[src/rtl/wb_grf.sv]
// wb_grf: write-back stage and general register file of the five-stage pipeline.
// Selects and extends the write-back value from the M/W register contents, commits
// it to the 32x32 register file, serves two D-stage read ports with write-first
// bypass, exports the W-stage forwarding value and counts retired instructions.
// Optional feature: define GRF_TRACE_EN to print one trace line per committed write.
module wb_grf #(
    parameter logic [31:0] LINK_OFFSET = 32'd8,
    parameter int          NREGS       = 32
) (
    input  logic        clk,
    input  logic        reset,
    input  logic [31:0] W_ReadData,
    input  logic [31:0] W_ALUData,
    input  logic [4:0]  W_TargetReg,
    input  logic [31:0] W_Ins,
    input  logic [31:0] W_PCAddr,
    input  logic [4:0]  rs_addr,
    input  logic [4:0]  rt_addr,
    output logic [31:0] rs_data,
    output logic [31:0] rt_data,
    output logic [31:0] wb_data,
    output logic [4:0]  wb_reg,
    output logic [31:0] instret
);

    localparam logic [5:0] OP_SPECIAL = 6'b000000;
    localparam logic [5:0] OP_JAL     = 6'b000011;
    localparam logic [5:0] OP_LB      = 6'b100000;
    localparam logic [5:0] OP_LH      = 6'b100001;
    localparam logic [5:0] OP_LW      = 6'b100011;
    localparam logic [5:0] OP_LBU     = 6'b100100;
    localparam logic [5:0] OP_LHU     = 6'b100101;
    localparam logic [5:0] FN_JALR    = 6'b001001;

    logic [31:0] regs [0:NREGS-1];
    logic [31:0] instret_q;
    logic        we;
    logic [5:0]  opcode;
    logic [5:0]  funct;
    logic [1:0]  lane;
    logic [15:0] half_sel;
    logic [7:0]  byte_sel;

    // Only the opcode and funct fields of the instruction matter here.
    logic unused_ins_bits;
    assign unused_ins_bits = &{1'b0, W_Ins[25:6]};

    assign opcode = W_Ins[31:26];
    assign funct  = W_Ins[5:0];
    assign lane   = W_ALUData[1:0];

    // Write enable: a real destination and no reset in this cycle (reset wins).
    always_comb begin
        we     = (W_TargetReg != 5'd0) && !reset;
        wb_reg = we ? W_TargetReg : 5'd0;
    end

    // Extract the addressed halfword and byte from the little-endian memory word.
    always_comb begin
        half_sel = lane[1] ? W_ReadData[31:16] : W_ReadData[15:0];
        case (lane)
            2'd0:    byte_sel = W_ReadData[7:0];
            2'd1:    byte_sel = W_ReadData[15:8];
            2'd2:    byte_sel = W_ReadData[23:16];
            default: byte_sel = W_ReadData[31:24];
        endcase
    end

    // Select and extend the write-back value by instruction type.
    always_comb begin
        // NOTE: assign a default first so every path drives wb_data and no latch is inferred.
        wb_data = W_ALUData;
        case (opcode)
            OP_LW:      wb_data = W_ReadData;
            OP_LH:      wb_data = {{16{half_sel[15]}}, half_sel};
            OP_LHU:     wb_data = {16'h0000, half_sel};
            OP_LB:      wb_data = {{24{byte_sel[7]}}, byte_sel};
            OP_LBU:     wb_data = {24'h000000, byte_sel};
            OP_JAL:     wb_data = W_PCAddr + LINK_OFFSET;
            OP_SPECIAL: if (funct == FN_JALR) wb_data = W_PCAddr + LINK_OFFSET;
            default:    wb_data = W_ALUData;
        endcase
    end

    // Register file: synchronous clear, then commit the write-back value.
    always_ff @(posedge clk) begin
        if (reset) begin
            // NOTE: the architectural state must read zero after reset, so the whole
            // array is cleared; this keeps it in flops rather than a RAM macro.
            for (int i = 0; i < NREGS; i++) begin
                regs[i] <= 32'h0;
            end
        end else if (we) begin
            // NOTE: non-blocking assignment so every flop samples pre-edge values.
            regs[W_TargetReg] <= wb_data;
        end
    end

    // Read port 1: zero register, then write-first bypass, then storage.
    always_comb begin
        if (rs_addr == 5'd0)
            rs_data = 32'h0;
        else if (rs_addr == wb_reg)
            rs_data = wb_data;
        else
            rs_data = regs[rs_addr];
    end

    // Read port 2: same priority as port 1.
    always_comb begin
        if (rt_addr == 5'd0)
            rt_data = 32'h0;
        else if (rt_addr == wb_reg)
            rt_data = wb_data;
        else
            rt_data = regs[rt_addr];
    end

    // Retired-instruction counter: counts every non-bubble, wraps naturally.
    always_ff @(posedge clk) begin
        if (reset)
            instret_q <= 32'h0;
        else if (W_Ins != 32'h0)
            instret_q <= instret_q + 32'd1;
    end

    assign instret = instret_q;

`ifdef GRF_TRACE_EN
    // Trace every committed register write.
    always_ff @(posedge clk) begin
        if (we)
            $display("%d@%h: $%d <= %h", $time, W_PCAddr, W_TargetReg, wb_data);
    end
`else
`endif

endmodule

[config.mk]
export PLATFORM = asap7
export DESIGN_NAME = wb_grf
export DESIGN_NICKNAME = d
export VERILOG_FILES = /design/src/rtl/wb_grf.sv
export SDC_FILE = /design/constraint.sdc
export NUM_CORES = 2
export LEC_CHECK = 0
export BUFFER_PORTS_ARGS = -buffer_cell BUFx2_ASAP7_75t_R
export CAP_MARGIN = 10
export CORE_MARGIN = 1
export CORE_UTILIZATION = 55
export CORNER = TC
export DETAILED_ROUTE_END_ITERATION = 10
export PLACE_DENSITY = 0.82
export SYNTH_ARGS = -nofsm -noshare
export SYNTH_HDL_FRONTEND = slang
export SYNTH_SLANG_ARGS = --single-unit
[constraint.sdc]
# times in ps, capacitances in fF
create_clock -name clk -period 320 [get_ports clk]
set_clock_uncertainty 10 [all_clocks]
set_input_delay 32 -clock clk [delete_from_list [all_inputs] [get_ports clk]]
set_output_delay 32 -clock clk [all_outputs]
set_load 2 [all_outputs]
# Word level (Yosys, flattened, before mapping)
# Memories as Yosys holds them, arrays and structs flattened.
# Cells that the tools add are included.
[word_totals]
ff_bits = 32
ram_bits = 1024
word_cells = 41
n_memories = 1
[memory_table]
columns = ["name", "depth", "word_bits", "rd", "rd_clocked_by_memory_dff", "wr", "line_no", "source"]
rows = [
  ["regs", 32, 32, 2, 0, 32, "35", "logic [31:0] regs [0:NREGS-1];"],
]
[op_classes]
addsub = 2
eq_ne = 11
muxes = 17
reduce_logical = 9
[op_table]
columns = ["operator", "n"]
rows = [
  ["32-bit case mux with 7 select lines", 1],
  ["32-bit two-way mux", 6],
  ["32-bit by 1-bit adder with 32-bit output, second input constant", 1],
  ["32-bit by 4-bit adder with 32-bit output, second input constant", 1],
  ["32-bit nonzero test", 1],
  ["32-bit OR reduction", 1],
  ["6-bit equality test, second input constant", 5],
  ["8-bit case mux with 3 select lines", 1],
  ["16-bit two-way mux", 1],
  ["5-bit equality test", 2],
  ["5-bit logical NOT", 2],
  ["5-bit two-way mux", 2],
  ["6-bit by 2-bit equality test with 1-bit output, second input constant", 1],
  ["6-bit by 4-bit equality test with 1-bit output, second input constant", 1],
  ["6-bit logical NOT", 1],
  ["1-bit two-way mux", 6],
  ["5-bit nonzero test", 1],
  ["2-bit by 1-bit equality test with 1-bit output, second input constant", 1],
  ["2-bit equality test, second input constant", 1],
  ["2-bit logical NOT", 1],
  ["1-bit logical AND", 1],
  ["1-bit logical NOT", 1],
]

# Depth between registers and ports, before layout
[logic_depth]
word_depth = 7
ltp_mapped = 10
depth_no_buf = 7

# Worst setup path before layout
# Ideal clock, no wire load.
[synth_path]
path_type = "register to register"
start = "register instret_q[8] (netlist: instret[8])"
end = "register instret_q[22] (netlist: instret[22])"
setup_ps = 20.9
arrival_ps = 320.1
slack_ps = -31.0
stages_incl_launch_ff = 8
path_buffers = 1
cell_sequence = "DFFHQNx1 > OR3x1 > OR4x1 > OR3x1 > AO21x1 > BUFx2 > OR4x1 > AOI21x1"
[synth_via]
elab_chain_len = 1
[synth_lines]
columns = ["item", "line_no", "source"]
rows = [
  ["from (decl)", "36", "logic [31:0] instret_q;"],
  ["from (signal assigned)", "124", "instret_q <= instret_q + 32'd1;"],
  ["32-bit by 1-bit adder with 32-bit output", "124", ""],
]
# No other way between the ends.
# A chain may end at the register's enable or synchronous reset.

==> impl_metrics.env <==
export IMPL_drt_initial_drc_count=2724
export IMPL_min_path_type="input pin to register"
export IMPL_critPathCaptureType="primary output"
export IMPL_floorplan_initialDensity=0.552
export IMPL_setup_worst_path_start="regs[15][7]"
export IMPL_post_synth_top_area_fraction=0.321
export IMPL_cp_data_arrival_time_ps=409
export IMPL_final_hold_violation_count=0
export IMPL_final_setup_viol_count=127
export IMPL_hold_path_startpoint="W_TargetReg[1]"
export IMPL_area_delta_synth_final_pct=9.65
export IMPL_via_count_of_the_first_global_routing_pass=69200
export IMPL_grt_overflow_total=0
export IMPL_yosysWarningCount=1
export IMPL_m2_length_mm=7.85
export IMPL_gp_congestion=0.656
export IMPL_worst_r2r_cell_count=7
export IMPL_finalWirelength_mm=29.8
export IMPL_r2r_end="instret[29]"
export IMPL_die_height_um=43.1
export IMPL_ys_seq_area_frac=0.321
export IMPL_crit_type="register to primary output"
export IMPL_drive_above_1_share=0.322
export IMPL_m3_wl_mm=13.7
export IMPL_synthDominantAreaCellType="DFFHQNx1_ASAP7_75t_R"
export IMPL_synthArstFlopShare=0
export IMPL_p_leak_nw=1040
export IMPL_final_max_slew_violation_count=185
export IMPL_worst_slew_pin_slew_ps=433
export IMPL_synthXorXnorAreaFrac=0.00708
export IMPL_htree_levels=2
export IMPL_result_of_the_run="finished, violations left"
export IMPL_ys_ff_latch=1024
export IMPL_pin_count=278
export IMPL_mappedNetlistArea_um2=931
export IMPL_postSynthNetCount=7914
export IMPL_cp_data_required_time_ps=278
export IMPL_timing_critical_path_fanout_max=3
export IMPL_port_buffer_count=277
export IMPL_total_power_per_unit_cell_area_mw_per_mm2=8400
export IMPL_dpl_instance_area_um2=981
export IMPL_synth_top_flop_cell="DFFHQNx1_ASAP7_75t_R"
export IMPL_dpl_cell_count=8331
export IMPL_antenna_cells=0
export IMPL_tritoncts_clock_tree="done"
export IMPL_compound_cell_area_share_of_the_yosys_netlist=0.325
export IMPL_yosys_cell_types_count=45
export IMPL_maxClockFrequency_mhz=2220
export IMPL_timing_slew_headroom=-0.354
export IMPL_die_area_mm2=0.00186
export IMPL_avgRoutedWirePerCell_um=3.50
export IMPL_period_share=1.41
export IMPL_unrepaired_setup_endpoints_after_global_routing="yes"
export IMPL_yosys_area_share_simple=0.243
export IMPL_final_nets=8245
export IMPL_multi_input_gate_area_um2=536
export IMPL_clk_insertion_delay_late_ps=118
export IMPL_worst_r2r_startpoint="instret[4]"
export IMPL_drc=0
export IMPL_drt_pre_antenna_iters=7
export IMPL_main_combinational_cell_family_by_area_after_synthesis="compound AO/OA/AOI/OAI gates"
export IMPL_hold_path_depth=5
export IMPL_clock_tree_root_cell="BUFx8_ASAP7_75t_R"
export IMPL_finalNonFillerCells=8522
export IMPL_core_mm2=0.00169
export IMPL_post_synth_inst_count=7769
export IMPL_first_pass_grt_wire_length_mm=42.1
export IMPL_detail_route_vias_per_cell=9.47
export IMPL_layout_cell_area_non_filler_mm2=0.00102
export IMPL_mapped_avg_cell_area_um2=0.120
export IMPL_dr_wl_m4_mm=6.59
export IMPL_die_width_um=43.1
export IMPL_ir_drop_mv=6.58
export IMPL_floorplan_rows=152
export IMPL_n_fill_cell=7858
export IMPL_cts_clk_slew_worst_paths_ps=21
export IMPL_synthTopCellsByArea="DFFHQNx1_ASAP7_75t_R (32%), OAI21x1_ASAP7_75t_R (13%), OA211x2_ASAP7_75t_R (12%), OR3x1_ASAP7_75t_R (11%), NAND2x1_ASAP7_75t_R (8.3%)"
export IMPL_clockBufferDepth=3
export IMPL_dp_hpwl_mm=20.9
export IMPL_synth_adder_area_share=0
export IMPL_timing_hold_worst_endpoint="regs[21][30]"
export IMPL_grt_start_max_net_pins=185
export IMPL_cp_start_kind="register"
export IMPL_ff_latch_area_um2=299
export IMPL_clkSinkCount=1024
export IMPL_reg2reg_slack_ps=8
export IMPL_route_vias_total=80700
export IMPL_cap_violations=0
export IMPL_ant_nets=0
export IMPL_period_minus_slack_ps=451
export IMPL_grt_use_total=0.183
export IMPL_numCtsBuffers=55
export IMPL_final_setup_worst_slack_ps=-131
export IMPL_violations_in_the_final_reports="slew limit, setup timing"
[cell families after synthesis]
| group | after synthesis |
|---|---|
| compound gates | 2699 |
| xor+xnor | 41 |
| buf+inv | 1473 |
| flops | 1024 |
| simple gates | 2532 |
[layer usage]
| metal | up-vias | global-route usage | share of wire |
|---|---|---|---|
| M6 | 0 | 0.00295 | 0.0037 |
| M1 | 27900 | - | - |
| M4 | 1108 | 0.0810 | 0.22 |
| M5 | 78 | 0.0550 | 0.051 |
| M2 | 42400 | 0.402 | 0.26 |
| M3 | 9153 | 0.361 | 0.46 |
| M7 | - | 0 | 0 |
[state kept, by name (all words and copies together) (netlist names)]
| register | cells |
|---|---|
| instret | 32 |
| regs | 992 |
[layout by cell type, fill, tap and decap left out, types with 26 or more instances in the layout]
cell type | Yosys | final
OR3x1_ASAP7_75t_R | 1222 | 1211
DFFHQNx1_ASAP7_75t_R | 1024 | 1024
OAI21x1_ASAP7_75t_R | 1012 | 1012
OA211x2_ASAP7_75t_R | 957 | 957
NAND2x1_ASAP7_75t_R | 879 | 878
INVx1_ASAP7_75t_R | 574 | 567
BUFx3_ASAP7_75t_R | 58 | 537
AO21x1_ASAP7_75t_R | 412 | 411
BUFx6f_ASAP7_75t_R | 15 | 369
BUFx2_ASAP7_75t_R | 751 | 218
OA21x2_ASAP7_75t_R | 194 | 194
NOR2x1_ASAP7_75t_R | 154 | 151
OR4x1_ASAP7_75t_R | 83 | 82
AND2x2_ASAP7_75t_R | 66 | 59
AO32x1_ASAP7_75t_R | 57 | 57
BUFx16f_ASAP7_75t_R | 0 | 52
AND3x1_ASAP7_75t_R | 46 | 44
BUFx10_ASAP7_75t_R | 0 | 26
[synthesized netlist by cell type, drive strengths merged, types with 15 or more instances]
| library cell | instances |
|---|---|
| NOR2 | 154 |
| DFFHQN | 1024 |
| AO32 | 67 |
| AO21 | 412 |
| XOR2 | 18 |
| OA211 | 957 |
| AND2 | 66 |
| AO221 | 15 |
| OAI21 | 1012 |
| NAND2 | 879 |
| NOR3 | 17 |
| INV | 605 |
| BUF | 868 |
| OA21 | 194 |
| AND3 | 46 |
| OR2 | 24 |
| OR3 | 1222 |
| AND4 | 19 |
| XNOR2 | 23 |
| AO22 | 20 |
| OR4 | 83 |
[worst max-delay path, cell delays in order (launching register included)]
cell,delay [ps]
DFFHQNx1_ASAP7_75t_R,66
NAND2x1_ASAP7_75t_R,13
OA211x2_ASAP7_75t_R,36
OR3x1_ASAP7_75t_R,29
OA211x2_ASAP7_75t_R,36
OR3x1_ASAP7_75t_R,40
AO32x1_ASAP7_75t_R,45
BUFx3_ASAP7_75t_R,26
[how the worst max path moves through the flow]
stage | depth (start not counted) | end
global placement | 10 | rt_data[16]
finish | 7 | rt_data[7]
global route | 7 | rs_data[19]
floorplan | 9 | rs_data[22]
CTS | 7 | rs_data[12]
detailed placement | 10 | rt_data[16]
[report_power, final]
part           switching [mW]  internal (mW)  total (mW)
clock                    1.41           1.53        2.94
sequential             0.0436           3.86        3.91
combinational           0.980          0.748        1.73
[per-stage QoR]
step / setup TNS (ps) / utilization / hold WS, ps / setup WS (ps) / total power [mW]
final: -9173 / 0.605 / 8.91 / -131 / 8.57
after global routing: -9774 / 0.605 / 2.73 / -140 / 8.67
after CTS: -9146 / 0.604 / 0.612 / -133 / 8.50
after detailed placement: -53208 / 0.582 / 50.9 / -92.8 / 5.66
after global placement: -51447 / 0.582 / 49.8 / -91.6 / 5.65
after floorplan: -2135 / - / 46.8 / -25.5 / 5.25
[what timing repair did]
item                                   CTS  global route
gates cloned                             6             0
hold buffers                            39             0
resized for setup                      221            22
setup buffers                           50            23
setup endpoints to repair               96           100
endpoints found under the hold margin  209             0
pin swaps                              187            94
[final cells by class]
| class | instances | share of cell area |
|---|---|---|
| Clock buffer | 87 | 0.0226 |
| Clock inverter | 11 | 0.00169 |
| Inverter | 605 | 0.0270 |
| Multi-Input combinational cell | 5272 | 0.526 |
| Sequential cell | 1024 | 0.293 |
| Tap cell | 381 | 0.0109 |
| Timing Repair Buffer | 1142 | 0.120 |
(Power assumes the default switching activity.)
